This run uses the IHP SG13G2 PDK with a modified .lib file. The gates' delay, capacitance and power values were changed, so the results differ from those of the original IHP SG13G2. The other PDK files (.lef, .gds, wire RC) are unchanged.

File: config.mk
export PLATFORM = ihp-sg13g2
export DESIGN_NAME = p_encoder_pending
export DESIGN_NICKNAME = d
export VERILOG_FILES = /design/src/rtl/p_encoder_pkg.sv /design/src/rtl/p_encoder_n.sv /design/src/rtl/p_encoder_pending.sv
export SDC_FILE = /design/constraint.sdc
export NUM_CORES = 1
export LEC_CHECK = 0
export BUFFER_PORTS_ARGS = -buffer_cell sg13g2_buf_2
export CAP_MARGIN = 15
export CORE_AREA = 17 17 80 83
export CTS_CLUSTER_DIAMETER = 50
export DETAILED_ROUTE_END_ITERATION = 8
export DIE_AREA = 0 0 97 100
export HOLD_SLACK_MARGIN = 0.12
export LIB_FILES = /design/modified/sg13g2_stdcell_typ_1p20V_25C.lib
export PLACE_DENSITY_LB_ADDON = 0.15
export RECOVER_POWER = 25
export SYNTH_ARGS = -nofsm -noshare
export SYNTH_HDL_FRONTEND = slang
export SYNTH_SLANG_ARGS = --single-unit
File: constraint.sdc
create_clock -name clk -period 0.9 [get_ports clk]
set_input_delay 0.18 -clock clk [delete_from_list [all_inputs] [get_ports clk]]
set_output_delay 0.18 -clock clk [all_outputs]
set_load 0.1 [all_outputs]
File: src/rtl/p_encoder_pkg.sv
// Shared constants and helpers for the sticky priority encoder.
// Used by p_encoder_n and p_encoder_pending.
package p_encoder_pkg;

    localparam int P_ENC_N_MAX     = 256;
    localparam int P_ENC_IDX_W_MAX = 8;

    // Index width for an n-line encoder; never narrower than one bit.
    function automatic int idx_w(input int n);
        return (n <= 2) ? 1 : $clog2(n);
    endfunction

    function automatic logic [P_ENC_N_MAX-1:0] onehot_dec(input logic [P_ENC_IDX_W_MAX-1:0] idx);
        logic [P_ENC_N_MAX-1:0] vec;
        vec      = '0;
        vec[idx] = 1'b1;
        return vec;
    endfunction

endpackage

File: src/rtl/p_encoder_n.sv
// Combinational N-to-W priority encoder: the highest set index wins.
// idx is 0 whenever no request is set.
module p_encoder_n
    import p_encoder_pkg::*;
#(
    parameter  int N = 8,
    localparam int W = idx_w(N)
) (
    input  logic [N-1:0] req,
    output logic [W-1:0] idx,
    output logic         valid
);

    // NOTE: every always_comb output gets a default first so no path leaves it unassigned (no latch).
    always_comb begin
        idx = '0;
        for (int i = 0; i < N; i++) begin
            if (req[i]) idx = W'(i);
        end
    end

    assign valid = |req;

endmodule

File: src/rtl/p_encoder_pending.sv
// Sticky priority encoder with valid/ready handshake and overflow flag.
// Define P_ENCODER_ROUND_ROBIN_EN for rotating priority; default is fixed priority.
module p_encoder_pending
    import p_encoder_pkg::*;
#(
    parameter  int N = 8,
    localparam int W = idx_w(N)
) (
    input  logic         clk,
    input  logic         rst,
    input  logic [N-1:0] in,
    output logic [W-1:0] e,
    output logic         v,
    input  logic         ready,
    output logic [N-1:0] pending,
    output logic         ovf
);

    logic         accept;
    logic [N-1:0] clr;
    logic [N-1:0] enc_req;
    logic [W-1:0] enc_idx;
    logic         enc_valid;

    assign accept = v & ready;
    assign clr    = accept ? N'(onehot_dec(P_ENC_IDX_W_MAX'(e))) : '0;

    // NOTE: sequential state uses non-blocking assignments so all flops update from pre-edge values.
    always_ff @(posedge clk or posedge rst) begin
        if (rst) begin
            pending <= '0;
            ovf     <= 1'b0;
        end else begin
            pending <= (pending & ~clr) | in;
            ovf     <= |(in & pending & ~clr);
        end
    end

`ifdef P_ENCODER_ROUND_ROBIN_EN
    logic [W-1:0]   ptr;
    logic [2*N-1:0] dbl;
    int             sel_sum;

    // Rotate so that pending[ptr] lands on the top (highest priority) bit.
    assign dbl     = {pending, pending};
    assign enc_req = N'(dbl >> (int'(ptr) + 1));

    always_comb begin
        sel_sum = int'(enc_idx) + int'(ptr) + 1;
        if (sel_sum >= N) sel_sum = sel_sum - N;
        e = enc_valid ? W'(sel_sum) : '0;
    end

    // The granted line becomes lowest priority.
    always_ff @(posedge clk or posedge rst) begin
        if (rst) begin
            ptr <= W'(N - 1);
        end else if (accept) begin
            ptr <= (e == '0) ? W'(N - 1) : e - W'(1);
        end
    end
`else
    assign enc_req = pending;
    assign e       = enc_idx;
`endif

    p_encoder_n #(.N(N)) u_enc (
        .req   (enc_req),
        .idx   (enc_idx),
        .valid (enc_valid)
    );

    assign v = enc_valid;

endmodule
File: ihp-sg13g2_excerpts/config.mk
# From ihp-sg13g2/config.mk (excerpt)
# The design's config.mk overrides what is set with ?=.
export DONT_USE_CELLS += \
sg13g2_lgcp_1 \
sg13g2_sighold \
sg13g2_slgcp_1 \
sg13g2_dfrbp_2
export CORE_MARGIN ?= 17.5
export PLACE_DENSITY ?= 0.65
export MIN_ROUTING_LAYER    ?= Metal2
export MAX_ROUTING_LAYER    ?= Metal5
File: ihp-sg13g2_excerpts/tech.lef
# From ihp-sg13g2/lef/sg13g2_tech.lef (excerpt)
LAYER Metal2
  TYPE ROUTING ;
  DIRECTION VERTICAL ;
  PITCH 0.48 ;
  WIDTH 0.20 ;
END Metal2
LAYER Metal3
  TYPE ROUTING ;
  DIRECTION HORIZONTAL ;
  PITCH 0.42 ;
  WIDTH 0.20 ;
END Metal3
LAYER Metal4
  TYPE ROUTING ;
  DIRECTION VERTICAL ;
  PITCH 0.48 ;
  WIDTH 0.20 ;
END Metal4
LAYER Metal5
  TYPE ROUTING ;
  DIRECTION HORIZONTAL ;
  PITCH 0.42 ;
  WIDTH 0.20 ;
END Metal5
# From ihp-sg13g2/lef/sg13g2_stdcell.lef (excerpt)
SITE CoreSite
  CLASS CORE ;
  SIZE 0.48 BY 3.78 ;
END CoreSite
File: ihp-sg13g2_excerpts/setRC.tcl
# From ihp-sg13g2/setRC.tcl (excerpt)
# Resistance in kohm and capacitance in pF, per um of wire. Final timing uses extracted values instead.
set_layer_rc -layer Metal2 -resistance 2.53519E-03 -capacitance 1.69121E-04
set_layer_rc -layer Metal3 -resistance 1.54329E-03 -capacitance 1.82832E-04
set_layer_rc -layer Metal4 -resistance 6.31424E-04 -capacitance 1.66454E-04
set_layer_rc -layer Metal5 -resistance 6.84051E-04 -capacitance 8.57431E-05
set_wire_rc -signal -resistance 2.07259E-03 -capacitance 1.73072E-04
set_wire_rc -clock -resistance 2.48603E-03 -capacitance 1.44812E-04
File: ihp-sg13g2_excerpts/modified/cells.lib
/* Modified .lib (not the original IHP SG13G2 values) */
/* Excerpt of the modified library that the flow read. Cells: for some kinds of gate, the type with
   the most instances after synthesis of run 1. It also covers part of the worst setup path after
   synthesis of run 1. Delay tables are given for some arcs of that path, cut to the rows and
   columns near its slews and loads. The other tables are samples, cut to their first index points.
   Other cells, attributes and tables are omitted. */
/* /design/modified/sg13g2_stdcell_typ_1p20V_25C.lib (modified) */
library (sg13g2_stdcell_typ_1p20V_25C) {
  delay_model : table_lookup;
  capacitive_load_unit (1,pf);
  leakage_power_unit : "1pW";
  time_unit : "1ns";
  voltage_unit : "1V";
  nom_voltage : 1.2;
  power_lut_template (POWER_7x7ds1) {
    variable_1 : input_transition_time;
    variable_2 : total_output_net_capacitance;
  }
  lu_table_template (TIMING_DELAY_7x7ds1) {
    variable_1 : input_net_transition;
    variable_2 : total_output_net_capacitance;
  }
  power_lut_template (passive_POWER_7x1ds1) {
    variable_1 : input_transition_time;
  }
  cell (sg13g2_a21o_1) {
    area : 12.7008;
    cell_leakage_power : 177.292;
    pin (X) {
      direction : "output";
      function : "((A1*A2)+B1)";
      timing () {
        related_pin : "A1";
        timing_sense : positive_unate;
        timing_type : combinational;
        cell_rise (TIMING_DELAY_7x7ds1) {
          index_1 ("0.0186, 0.0966");
          index_2 ("0.001, 0.0234, 0.039");
          values ( \
            "0.0662303, 0.124197, 0.160288", \
            "0.0956473, 0.153716, 0.18979" \
          );
        }
      }
      internal_power () {
        related_pin : "B1";
        rise_power (POWER_7x7ds1) {
          index_1 ("0.0186, 0.0966, 0.174");
          index_2 ("0.001, 0.0234, 0.039");
          values ( \
            "0.00393037, 0.00419206, 0.00419297", \
            "0.00370647, 0.00392857, 0.0040129", \
            "0.00371092, 0.00385884, 0.0038686" \
          );
        }
      }
    }
    pin (A1) {
      direction : "input";
      capacitance : 0.00260888;
    }
    pin (A2) {
      direction : "input";
      capacitance : 0.00269505;
    }
    pin (B1) {
      direction : "input";
      capacitance : 0.00252636;
    }
  }
  cell (sg13g2_and2_1) {
    area : 9.072;
    cell_leakage_power : 154.123;
    pin (X) {
      direction : "output";
      function : "(A*B)";
      timing () {
        related_pin : "A";
        timing_sense : positive_unate;
        timing_type : combinational;
        cell_rise (TIMING_DELAY_7x7ds1) {
          index_1 ("0.0186, 0.0966");
          index_2 ("0.001, 0.0234, 0.039");
          values ( \
            "0.0729272, 0.14859, 0.196664", \
            "0.108336, 0.18507, 0.233059" \
          );
        }
      }
    }
    pin (A) {
      direction : "input";
      capacitance : 0.00261884;
    }
    pin (B) {
      direction : "input";
      capacitance : 0.0026122;
    }
  }
  cell (sg13g2_dfrbpq_1) {
    area : 48.9888;
    cell_leakage_power : 490.095;
    pin (Q) {
      direction : "output";
      function : "IQ";
      timing () {
        related_pin : "CLK";
        timing_sense : non_unate;
        timing_type : rising_edge;
        cell_fall (TIMING_DELAY_7x7ds1) {
          index_1 ("0.0186, 0.0966, 0.174");
          index_2 ("0.108, 0.18");
          values ( \
            "0.37663, 0.52768", \
            "0.412437, 0.563925", \
            "0.436372, 0.587384" \
          );
        }
      }
    }
    pin (CLK) {
      direction : "input";
      capacitance : 0.00340671;
      internal_power () {
        rise_power (passive_POWER_7x1ds1) {
          index_1 ("0.0186, 0.0966");
          values ( \
            "0.00850604, 0.00820859" \
          );
        }
      }
    }
    pin (D) {
      direction : "input";
      capacitance : 0.00174613;
    }
    pin (RESET_B) {
      direction : "input";
      capacitance : 0.00625659;
    }
    ff (IQ,IQN) {
      clear : "RESET_B'";
      clocked_on : "CLK";
      next_state : "D";
    }
  }
  cell (sg13g2_inv_1) {
    area : 5.4432;
    cell_leakage_power : 60.4831;
    pin (Y) {
      direction : "output";
      function : "!(A)";
      timing () {
        related_pin : "A";
        timing_sense : negative_unate;
        timing_type : combinational;
        cell_rise (TIMING_DELAY_7x7ds1) {
          index_1 ("0.0186, 0.0966");
          index_2 ("0.001, 0.0234, 0.039");
          values ( \
            "0.0236494, 0.0976314, 0.147358", \
            "0.0458084, 0.146486, 0.198193" \
          );
        }
      }
    }
    pin (A) {
      direction : "input";
      capacitance : 0.00341227;
    }
  }
  cell (sg13g2_nand2b_1) {
    area : 9.072;
    cell_leakage_power : 154.342;
    pin (Y) {
      direction : "output";
      function : "!(!A_N*B)";
      timing () {
        related_pin : "B";
        timing_sense : negative_unate;
        timing_type : combinational;
        cell_rise (TIMING_DELAY_7x7ds1) {
          index_1 ("0.174, 0.3294, 0.6408");
          index_2 ("0.001, 0.0234, 0.039");
          values ( \
            "0.0628645, 0.160055, 0.207051", \
            "0.080424, 0.211658, 0.270286", \
            "0.102083, 0.286973, 0.365702" \
          );
        }
      }
      internal_power () {
        related_pin : "B";
        rise_power (POWER_7x7ds1) {
          index_1 ("0.0186, 0.0966");
          index_2 ("0.001, 0.0234, 0.039");
          values ( \
            "0.00167041, 0.00179559, 0.00177418", \
            "0.00155212, 0.00168775, 0.0017075" \
          );
        }
      }
    }
    pin (A_N) {
      direction : "input";
      capacitance : 0.0019507;
    }
    pin (B) {
      direction : "input";
      capacitance : 0.00263207;
    }
  }
  cell (sg13g2_nor2_1) {
    area : 7.2576;
    cell_leakage_power : 64.6803;
    pin (Y) {
      direction : "output";
      function : "!(A+B)";
      timing () {
        related_pin : "A";
        timing_sense : negative_unate;
        timing_type : combinational;
        cell_rise (TIMING_DELAY_7x7ds1) {
          index_1 ("0.0186, 0.0966");
          index_2 ("0.001, 0.0234");
          values ( \
            "0.0415284, 0.171188", \
            "0.0649545, 0.202" \
          );
        }
      }
    }
    pin (A) {
      direction : "input";
      capacitance : 0.0026758;
    }
    pin (B) {
      direction : "input";
      capacitance : 0.00256877;
    }
  }
  cell (sg13g2_o21ai_1) {
    area : 9.072;
    cell_leakage_power : 112.71;
    pin (Y) {
      direction : "output";
      function : "!((A1+A2)*B1)";
      timing () {
        related_pin : "A1";
        timing_sense : negative_unate;
        timing_type : combinational;
        cell_rise (TIMING_DELAY_7x7ds1) {
          index_1 ("0.0186, 0.0966, 0.174");
          index_2 ("0.108, 0.18, 0.3");
          values ( \
            "1.0301, 1.66153, 2.71543", \
            "1.07197, 1.70412, 2.75809", \
            "1.10824, 1.74095, 2.79388" \
          );
        }
        cell_fall (TIMING_DELAY_7x7ds1) {
          index_1 ("1.263, 2.5074");
          index_2 ("0.001, 0.0234");
          values ( \
            "0.213423, 0.554408", \
            "0.255231, 0.723498" \
          );
        }
      }
    }
    pin (A1) {
      direction : "input";
      capacitance : 0.00397843;
    }
    pin (A2) {
      direction : "input";
      capacitance : 0.00394191;
    }
    pin (B1) {
      direction : "input";
      capacitance : 0.00378736;
    }
  }
  cell (sg13g2_or2_1) {
    area : 9.072;
    pin (X) {
      direction : "output";
      function : "(A+B)";
      timing () {
        related_pin : "B";
        timing_sense : positive_unate;
        timing_type : combinational;
        cell_fall (TIMING_DELAY_7x7ds1) {
          index_1 ("0.3294, 0.6408, 1.263");
          index_2 ("0.001, 0.0234");
          values ( \
            "0.189346, 0.26584", \
            "0.238973, 0.322815", \
            "0.303611, 0.40126" \
          );
        }
      }
    }
    pin (A) {
      direction : "input";
      capacitance : 0.00269094;
    }
    pin (B) {
      direction : "input";
      capacitance : 0.00250386;
    }
  }
  cell (sg13g2_or3_2) {
    area : 14.5152;
    cell_leakage_power : 231.724;
    pin (X) {
      direction : "output";
      function : "(A+B+C)";
    }
    pin (A) {
      direction : "input";
      capacitance : 0.0028184;
    }
    pin (B) {
      direction : "input";
      capacitance : 0.00274848;
    }
    pin (C) {
      direction : "input";
      capacitance : 0.00261241;
    }
  }
}
(results with the modified .lib)
======== Use of the excerpt's cells after synthesis of run 1 ========
instances and area
  library cell     count  area (sq um)
  dfrbpq_1         9      440.9
  nand2b_1         8      72.6
  inv_1            7      38.1
  o21ai_1          6      54.4
  a21o_1           5      63.5
  nor2_1           4      29.0
  and2_1           2      18.1
  or3_2            1      14.5
  or2_1            1      9.1
  other types (9)  16     157.8
  total            59     898.1

======== Slew, load and delay along the worst setup path after synthesis of run 1 ========
Ideal clock, no wire load.
launch
  path type ............................... reg2reg
  launch clock arrival .................... 0.0000 ns
arc by arc
  library cell  arc       edge in and out  input transition (ns)  load (pF)  cell delay (ns)
  dfrbpq_1      CLK -> Q  rise -> fall     0.0000                 0.1188     0.3907
  or2_1         B -> X    fall -> fall     0.3453                 0.0039     0.2017
  o21ai_1       A1 -> Y   fall -> rise     0.0448                 0.1096     1.0586
  o21ai_1       A1 -> Y   rise -> fall     1.3858                 0.0025     0.2417
  nand2b_1      B -> Y    fall -> rise     0.2228                 0.0017     0.0719
end of the path
  arrival time ............................ 1.9646 ns
  required time ........................... 0.7792 ns
  slack ................................... -1.1854 ns

(results with the modified .lib)
==> flow_summary_export.csv, run 1 <==
group,metric,value,unit
timing,hold_viol_final,0,
cells_and_area,area_growth,149,%
timing,fmax,785,MHz
timing,slew_headroom,89.4,%
power_and_ir_drop,p_int,0.000667,W
clocking,cts_max_level,1,
worst_setup_path,crit_path_end_kind,"output pin",
worst_setup_path,critPathRequiredTime,0.72,ns
logic_synthesis,synth_area,898,um2
clocking,clkSinkCount,9,
outcome,violations,"negative setup slack",
worst_setup_path,start_kind,"flip-flop",
power_and_ir_drop,swShare,23.9,%
clocking,cts_tree,"done",
cells_and_area,num-fill-cells,203,
floorplanning,coreArea,3770,um2
floorplanning,die-area,9700,um2
logic_synthesis,synth.distinct_cells,18,
power_and_ir_drop,vdd_drop_max,2.99,mV
route,wl_per_cell,21.4,um
hold_path,hold_class,"in2async",
route,via_count,631,
global_route,use_metal3,6.08,%
flow_run,drv_cap,0,
route,ant_nets,0,
route,viasPerCell,4.89,
worst_setup_path,r2r_start,"pending[4]$_DFF_PP0_",
power_and_ir_drop,powerDensity,392,nW/um2
outcome,status,"complete, but fails checks",
route,wl_metal3,1.14,mm
floorplanning,ios,24,
route,drc_errors,0,
logic_synthesis,ys_warn_count,1,
clocking,cts_buffers,3,
place,place_area,1430,um2
worst_setup_path,criticalPathCategory,"reg2out",
power_and_ir_drop,cellLeakagePower,133,nW
floorplanning,die_w,97,um
logic_synthesis,ys_ff_latch,9,
global_route,grt_util_metal4,0,%
floorplanning,row_count,16,
worst_setup_path,worstSetupStartpoint,"pending[4]$_DFF_PP0_",
global_route,grt_most_used_layer,"Metal2",
global_route,grt_max_degree,8,
clocking,cts_buffer_depth,2,
timing,period_share,142,%
global_route,grt_pass1_vias,626,
power_and_ir_drop,total_power,0.000876,W
cells_and_area,drive_gt1_share,44.2,%
timing,rsz0062_at_grt,"true",
timing,setup_ws,-0.374,ns
global_route,grt_overflow,0,
worst_setup_path,worstPathArrival,1.09,ns
place,hpwl,1.92,mm
floorplanning,fp.dieH,100,um
power_and_ir_drop,clock_power_share,26.2,%
global_route,use_metal2,11.5,%
worst_setup_path,r2r_setup_slack,-0.28,ns
global_route,track_usage,4.19,%
route,drt-metal2-wl,1.55,mm
place,place.gp.congestion,0.475,
floorplanning,well_tap_count,0,
clocking,cts-root-buf,"buf_2",
logic_synthesis,avgSynthCellArea,15.2,um2
timing,drv_fanout,0,
cells_and_area,final_util,59.3,%
timing,fin_crit,1.27,ns
cells_and_area,nNetsFinal,141,
worst_setup_path,r2r_cells,7,
power_and_ir_drop,p_sw,0.000209,W
route,drtIter0Drc,52,
cells_and_area,n_antenna_cell,0,
global_route,grt_pass1_wl,4.20,mm
worst_setup_path,reg2reg_to,"pending[1]$_DFF_PP0_",
route,routed_wl,2.77,mm
floorplanning,initial_core_util,23.8,%
logic_synthesis,syn_inst,59,
cells_and_area,seq_area,454,um2
cells_and_area,multi_input_area,430,um2
timing,setup_violations,15,
global_route,antenna_found_initial,0,
logic_synthesis,synth_fp_nets,70,
timing,clock_skew,0.00463,ns
timing,slew_violations,0,
clocking,clkLatencyLatePin,0.24,ns
route,wl_metal4,79,um
place,io_buffers,23,
timing,worst_pin_slew,0.266,ns
clocking,cts.reportedPaths.clkPinSlew,0.09,ns
worst_setup_path,crit_fanout,3,
cells_and_area,final_area,2240,um2
logic_synthesis,yosysSeqAreaShare,49.1,%
power_and_ir_drop,p_comb_share,29.9,%
power_and_ir_drop,seqPwrFrac,43.9,%
route,drt_first_pass_iters,4,
layout make-up:
| cell class | instances | area share, % |
|---|---|---|
| flip-flops and latches | 9 | 20.3 |
| clock buffers | 4 | 1.87 |
| repair buffers | 66 | 56.7 |
| multi-input cells | 43 | 19.2 |
| inverters | 7 | 1.95 |
metrics by stage:
step | hold slack (ns) | TNS [ns] | instances | setup WS, ns
finish | 0.248 | -2.52 | 129 | -0.374
global route | 0.231 | -3.67 | 129 | -0.465
CTS | 0.239 | -2.08 | 120 | -0.387
detailed placement | 0.314 | -0.483 | 104 | -0.107
floorplan | 0.265 | -5.09 | 59 | -1.02
global placement | 0.322 | -0.459 | 104 | -0.118
synth_stat cells:
cell type	n	area share, %
or3_2	1	1.6
nor2b_2	1	1.4
a221oi_1	1	1.6
inv_1	7	4.2
nand3_1	4	4.0
a22oi_1	1	1.2
nand2b_1	8	8.1
dfrbpq_1	9	49
o21ai_1	6	6.1
or2_2	1	1.2
a21o_1	5	7.1
nand4_1	1	1.2
nand2_1	1	0.81
or2_1	1	1.0
a21oi_1	5	5.1
nor2_1	4	3.2
and2_1	2	2.0
nor3_1	1	1.0
worst max-delay path, stage by stage, from the launching register on:
cell      delay [ns]
dfrbpq_2        0.21
or2_1           0.12
o21ai_1         0.21
buf_8           0.19
buf_16          0.12
routing by layer:
metal	share of wire (%)	vias up
Metal3	41	12
Metal4	2.9	0
Metal2	56	269
Metal5	0	-
Metal1	-	350
registers in the layout, indices dropped and copies added, names as in the netlist:
signal	flops
ovf	1
pending	8
worst max-delay path by stage:
stage	endpoint	slack [ns]	cells after the start
finish	e[0]	-0.37	4
global route	e[0]	-0.46	4
detailed placement	e[0]	-0.11	4
floorplan	ovf$_DFF_PP0_	-1.02	4
global placement	e[0]	-0.12	4
CTS	e[0]	-0.39	4
layout by cell type, fill, tap and decap left out, types with 2 or more instances in the layout:
cell / n
a21oi_1: 5
dlygate4sd3_1: 8
a21o_1: 5
nand2b_1: 8
nor2_1: 3
buf_4: 2
dfrbpq_2: 7
inv_1: 6
nand3_1: 4
o21ai_1: 6
buf_2: 16
buf_8: 14
and2_1: 2
dfrbpq_1: 2
buf_1: 18
buf_16: 12
kinds of logic after synthesis:
group                  after synthesis  synth area share (%)
AND/OR/NAND/NOR                     25                  25.7
flip-flops                           9                  49.1
AO/OA/AOI/OAI                       18                  21.0
buffers and inverters                7                  4.24
power by group through the flow:
stage	sequential [W]	combinational (W)	clock (W)
2_1_floorplan	0.000419	0.0000444	0
3_3_place_gp	0.000393	0.000170	0
3_5_place_dp	0.000392	0.000170	0
4_1_cts	0.000384	0.000233	0.000240
5_1_grt	0.000384	0.000275	0.000263
6_report	0.000385	0.000262	0.000230
repair_timing:
action                                  4_1_cts  5_1_grt
setup buffers                                 4       10
endpoints found under the setup margin       17       18
gates resized for setup                      43       18
endpoints found under the hold margin         8        0
pin swaps                                     2        3
hold buffers                                  8        0
Power figures use the tool's default switching activity.
==> inputs of run 2 (changes only) <==
- BUFFER_PORTS_ARGS: -buffer_cell sg13g2_buf_2 -> -buffer_cell sg13g2_buf_4
- MAX_ROUTING_LAYER: not set -> Metal4
(results with the modified .lib)
==> run 2 against run 1 <==
The flow still finishes with violations (negative setup slack). Die area unchanged. Largest cell class unchanged. Sequential power about the same. Worst hold slack gained 0.022 ns. Non-clock buffer count down 5. Global-route usage rose by 1.6 points.
==> flow_summary_export.csv, run 2 (same netlist as run 1, synthesis figures left out) <==
group,metric,value,unit
outcome,status,"complete, but fails checks",
outcome,violations,"negative setup slack",
clocking,cts_buffers,3,
worst_setup_path,r2r_start,"pending[7]$_DFF_PP0_",
place,hpwl,1.89,mm
cells_and_area,nNetsFinal,136,
route,via_count,619,
place,io_buffers,23,
route,drt_first_pass_iters,4,
floorplanning,well_tap_count,0,
cells_and_area,top_regs,"pending (8), ovf (1)",
worst_setup_path,criticalPathCategory,"reg2out",
worst_setup_path,critPathRequiredTime,0.72,ns
timing,tns,-2.14,ns
route,wl_per_cell,21.9,um
worst_setup_path,crit_cells,3,
timing,setup_ws,-0.313,ns
floorplanning,die_w,97,um
cells_and_area,final_common_cell,"buf_1",
clocking,clkSinkCount,9,
hold_path,hp-start,"ready",
timing,period_share,135,%
worst_setup_path,path_buf_inv,1,
worst_setup_path,r2r_cells,7,
floorplanning,fp.dieH,100,um
timing,rsz0062_at_grt,"true",
clocking,clkLatencyLatePin,0.22,ns
route,ant_nets,0,
worst_setup_path,reg2reg_to,"ovf$_DFF_PP0_",
global_route,grt_pass1_vias,659,
timing,setup_violations,13,
route,viasPerCell,4.99,
power_and_ir_drop,vdd_drop_max,3.89,mV
worst_setup_path,crit_family,"buffers and inverters",
timing,slew_headroom,85.0,%
clocking,cts_buffer_depth,2,
timing,fmax,824,MHz
floorplanning,initial_core_util,23.8,%
cells_and_area,final_util,57.2,%
floorplanning,die-area,9700,um2
global_route,grt_pass1_wl,4.20,mm
clocking,cts-root-buf,"buf_2",
cells_and_area,seq_area,454,um2
worst_setup_path,cp_slowest_stage_delay,0.24,ns
cells_and_area,n_antenna_cell,0,
global_route,grt_overflow,0,
cells_and_area,area_growth,140,%
cells_and_area,multi_input_area,439,um2
hold_path,hold_path_end,"ovf$_DFF_PP0_",
cells_and_area,largest_register,"pending",
cells_and_area,drive_gt1_share,44.4,%
timing,slew_violations,0,
clocking,cts.reportedPaths.clkPinSlew,0.09,ns
floorplanning,row_count,16,
route,drc_errors,0,
worst_setup_path,worstPathArrival,1.03,ns
place,place.gp.congestion,0.584,
worst_setup_path,crit_fanout,3,
timing,hold_viol_final,0,
clocking,cts_max_level,1,
flow_run,drv_cap,0,
cells_and_area,largest_reg_flops,8,
global_route,track_usage,5.79,%
worst_setup_path,start_kind,"flip-flop",
global_route,grt_max_degree,9,
cells_and_area,num-fill-cells,216,
worst_setup_path,cp_cell_sequence,"or2_1 > o21ai_1 > buf_8",
timing,drv_fanout,0,
power_and_ir_drop,powerDensity,392,nW/um2
route,routed_wl,2.71,mm
power_and_ir_drop,cellLeakagePower,133,nW
timing,clock_skew,0.00196,ns
worst_setup_path,slowest_stage,"buf_8",
timing,worst_pin_slew,0.377,ns
floorplanning,ios,24,
hold_path,holdPathStages,4,
hold_path,hold_class,"in2reg",
cells_and_area,final_cell_mix,"buf_1 (16), buf_8 (14), buf_4 (11), buf_16 (9), dlygate4sd3_1 (8)",
global_route,antenna_found_initial,0,
worst_setup_path,crit_path_end_kind,"output pin",
floorplanning,coreArea,3770,um2
worst_setup_path,r2r_setup_slack,-0.17,ns
route,drtIter0Drc,27,
clocking,cts_tree,"done",
timing,fin_crit,1.21,ns
## run 2: cell count changes in the layout (fill, tap and decap cells not counted), moves of 2 or more
cell / delta
buf_1: -2
buf_16: -3
buf_2: -10
buf_4: +9
## run 2: power by group
group | internal, W | switching (W) | total, W
Combinational | 0.000146 | 0.0000939 | 0.000240
Clock | 0.000123 | 0.0000971 | 0.000220
Sequential | 0.000381 | 0.00000430 | 0.000385
Total | 0.000650 | 0.000195 | 0.000846
## run 2: layout make-up
| class | instances | share of cell area, % |
|---|---|---|
| Timing Repair Buffer | 61 | 54.3 |
| Sequential cell | 9 | 21.0 |
| Multi-Input combinational cell | 43 | 20.4 |
| Inverter | 7 | 2.35 |
| Clock buffer | 4 | 1.93 |
## run 2: metrics by stage
| stage | hold slack (ns) | total power [W] | setup slack (ns) | instances | instance area (um2) |
|---|---|---|---|---|---|
| after CTS | 0.120 | 0.000818 | -0.296 | 118 | 1940 |
| after detailed placement | 0.336 | 0.000537 | -0.0741 | 103 | 1440 |
| after floorplan | 0.265 | 0.000464 | -1.02 | 59 | 916 |
| after global placement | 0.319 | 0.000537 | -0.0703 | 103 | 1440 |
| final | 0.269 | 0.000846 | -0.313 | 124 | 2160 |
| after global routing | 0.281 | 0.000888 | -0.374 | 124 | 2160 |
## run 2: how the worst max path moves through the flow
stage	startpoint	to	slack (ns)
CTS	pending[4]$_DFF_PP0_	e[0]	-0.30
global route	pending[6]$_DFF_PP0_	e[0]	-0.37
detailed placement	pending[5]$_DFF_PP0_	ovf$_DFF_PP0_	-0.07
global placement	pending[5]$_DFF_PP0_	ovf$_DFF_PP0_	-0.07
finish	pending[4]$_DFF_PP0_	e[0]	-0.31
floorplan	pending[6]$_DFF_PP0_	ovf$_DFF_PP0_	-1.02
## run 2: worst min-delay path: stages
cell and delay [ns]:
buf_4 0.09, nand3_1 0.07, a221oi_1 0.07, nand4_1 0.03
## run 2: what timing repair did
action | 4_1_cts | 5_1_grt
pin swaps | 7 | 10
setup buffers | 8 | 8
setup endpoints to repair | 15 | 19
gates resized for setup | 33 | 25
endpoints found under the hold margin | 5 | 3
hold buffers | 5 | 3
## run 2: metal layers
| metal | routed length, um | GRT usage, % | vias to the layer above |
|---|---|---|---|
| Metal2 | 1500 | 11.1 | 261 |
| Metal4 | 73 | 0 | 0 |
| Metal1 | - | - | 341 |
| Metal3 | 1140 | 6.15 | 17 |
| Metal5 | 0 | - | - |
==> inputs of run 3 (changes only) <==
- SETUP_SLACK_MARGIN: not set -> 0.02
- clock period: 0.9 -> 1.5 ns (I/O delays scaled with it)
(results with the modified .lib)
==> run 3 against run 2 <==
The run now ends clean. Critical path depth stayed put. Via count is 19% lower. Sequential share of layout area is 12 points higher. Die area stayed put. Clock power is 40% lower. Critical endpoint unchanged.
==> flow_summary_export.csv, run 3 (same netlist as run 1, synthesis figures left out) <==
group,metric,value,unit
worst_setup_path,reg2reg_to,"pending[1]$_DFF_PP0_",
cells_and_area,area_growth,50.5,%
worst_setup_path,worstSetupStartpoint,"pending[6]$_DFF_PP0_",
timing,drv_fanout,0,
timing,hold_viol_final,0,
place,io_buffers,23,
place,dpl_worst_slack,0.292,ns
timing,slew_violations,0,
worst_setup_path,crit_family,"compound AO/OA/AOI/OAI gates",
route,drtIter0Drc,36,
global_route,antenna_found_initial,0,
worst_setup_path,cp_cell_sequence,"or2_1 > o21ai_1 > buf_8",
worst_setup_path,r2r_cells,5,
global_route,grt_max_degree,9,
clocking,cts_buffers,3,
floorplanning,row_count,16,
worst_setup_path,criticalPathCategory,"reg2out",
worst_setup_path,crit_cells,3,
place,hpwl,1.70,mm
floorplanning,ios,24,
route,drc_errors,0,
route,routed_wl,2.11,mm
global_route,grt_overflow,0,
cells_and_area,fin_cells,94,
outcome,status,"finished, final reports clean",
worst_setup_path,crit_path_end_kind,"output pin",
worst_setup_path,crit_end,"e[0]",
flow_run,drv_cap,0,
cells_and_area,top_regs,"pending (8), ovf (1)",
cells_and_area,n_antenna_cell,0,
clocking,clkLatencyLatePin,0.23,ns
floorplanning,die-area,9700,um2
worst_setup_path,crit_fanout,6,
place,dp.cells,83,
cells_and_area,final_common_cell,"buf_4",
timing,setup_ws,0.0651,ns
timing,worst_pin_slew,0.378,ns
floorplanning,fp.dieH,100,um
timing,period_share,95.7,%
timing,setup_violations,0,
timing,rsz0062_at_grt,"false",
clocking,cts.reportedPaths.clkPinSlew,0.09,ns
global_route,grt_pass1_wl,3.38,mm
cells_and_area,drive_gt1_share,37.2,%
route,via_count,502,
clocking,cts-root-buf,"buf_2",
worst_setup_path,cp_slowest_stage_delay,0.30,ns
place,place_area,1250,um2
timing,worst_hold_slack,0.236,ns
worst_setup_path,critPathRequiredTime,1.20,ns
cells_and_area,nNetsFinal,106,
worst_setup_path,start_kind,"flip-flop",
cells_and_area,largest_register,"pending",
timing,clock_skew,0.00372,ns
floorplanning,coreArea,3770,um2
worst_setup_path,r2r_setup_slack,0.42,ns
timing,fmax,697,MHz
place,place.gp.congestion,0.585,
worst_setup_path,r2r_start,"pending[6]$_DFF_PP0_",
clocking,clkSinkCount,9,
route,ant_nets,0,
floorplanning,well_tap_count,0,
worst_setup_path,slowest_stage,"o21ai_1",
power_and_ir_drop,powerDensity,328,nW/um2
floorplanning,initial_core_util,23.8,%
power_and_ir_drop,cellLeakagePower,159,nW
timing,tns,0,ns
worst_setup_path,path_buf_inv,1,
global_route,track_usage,4.68,%
cells_and_area,largest_reg_flops,8,
power_and_ir_drop,vdd_drop_max,2.42,mV
timing,fin_crit,1.43,ns
hold_path,hold_class,"in2reg",
cells_and_area,final_area,1350,um2
clocking,cts_buffer_depth,2,
timing,slew_headroom,84.9,%
worst_setup_path,worstPathArrival,1.13,ns
cells_and_area,final_cell_mix,"buf_4 (22), nand2b_1 (8), buf_1 (8), inv_1 (7)",
global_route,grt_pass1_vias,543,
route,viasPerCell,5.34,
clocking,cts_max_level,1,
clocking,cts_tree,"done",
route,wl_per_cell,22.5,um
route,drt_first_pass_iters,4,
floorplanning,die_w,97,um
-- run 3: changes by cell type in the layout (fill, tap and decap cells not counted), sizes merged --
cell | previous run | this run
buf | 56 | 34
dlygate4sd3 | 8 | 0
-- run 3: layout make-up --
type                    instances  area [um2]
fillers                       264        2420
flip-flops and latches          9         452
multi-input cells              43         419
repair buffers                 31         401
clock buffers                   4        41.7
inverters                       7        38.1
-- run 3: timing repair --
| action | 4_1_cts | 5_1_grt |
|---|---|---|
| resized for setup | 1 | 0 |
| setup buffers | 0 | 7 |
| endpoints found under the setup margin | 1 | 1 |
| endpoints found under the hold margin | 0 | 0 |
| pin swaps | 0 | 1 |
| hold buffers | 0 | 0 |
-- run 3: how the worst min path moves through the flow --
stage                          from  depth (start not counted)              endpoint
3_3_place_gp   pending[2]$_DFF_PP0_                          1  pending[2]$_DFF_PP0_
3_5_place_dp   pending[1]$_DFF_PP0_                          1  pending[1]$_DFF_PP0_
5_1_grt                       in[7]                          2  pending[7]$_DFF_PP0_
4_1_cts                       in[7]                          2  pending[7]$_DFF_PP0_
6_report                      in[7]                          2  pending[7]$_DFF_PP0_
2_1_floorplan                 in[1]                          1  pending[1]$_DFF_PP0_
-- run 3: metrics by stage --
stage	utilization, %	total power (W)
after global routing	35.8	0.000465
after global placement	33.2	0.000313
final	35.8	0.000444
after CTS	34.6	0.000447
after detailed placement	33.2	0.000313
after floorplan	-	0.000278
-- run 3: power by group --
part           switching [W]  internal, W
Combinational      0.0000453    0.0000347
Clock              0.0000579    0.0000736
Sequential        0.00000391     0.000228
-- run 3: metal layers --
layer	vias to the layer above	global-route usage [%]	wire length [um]
Metal1	280	-	-
Metal2	218	7.57	1050
Metal3	4	5.96	1050
Metal4	0	0	16
Metal5	-	-	0
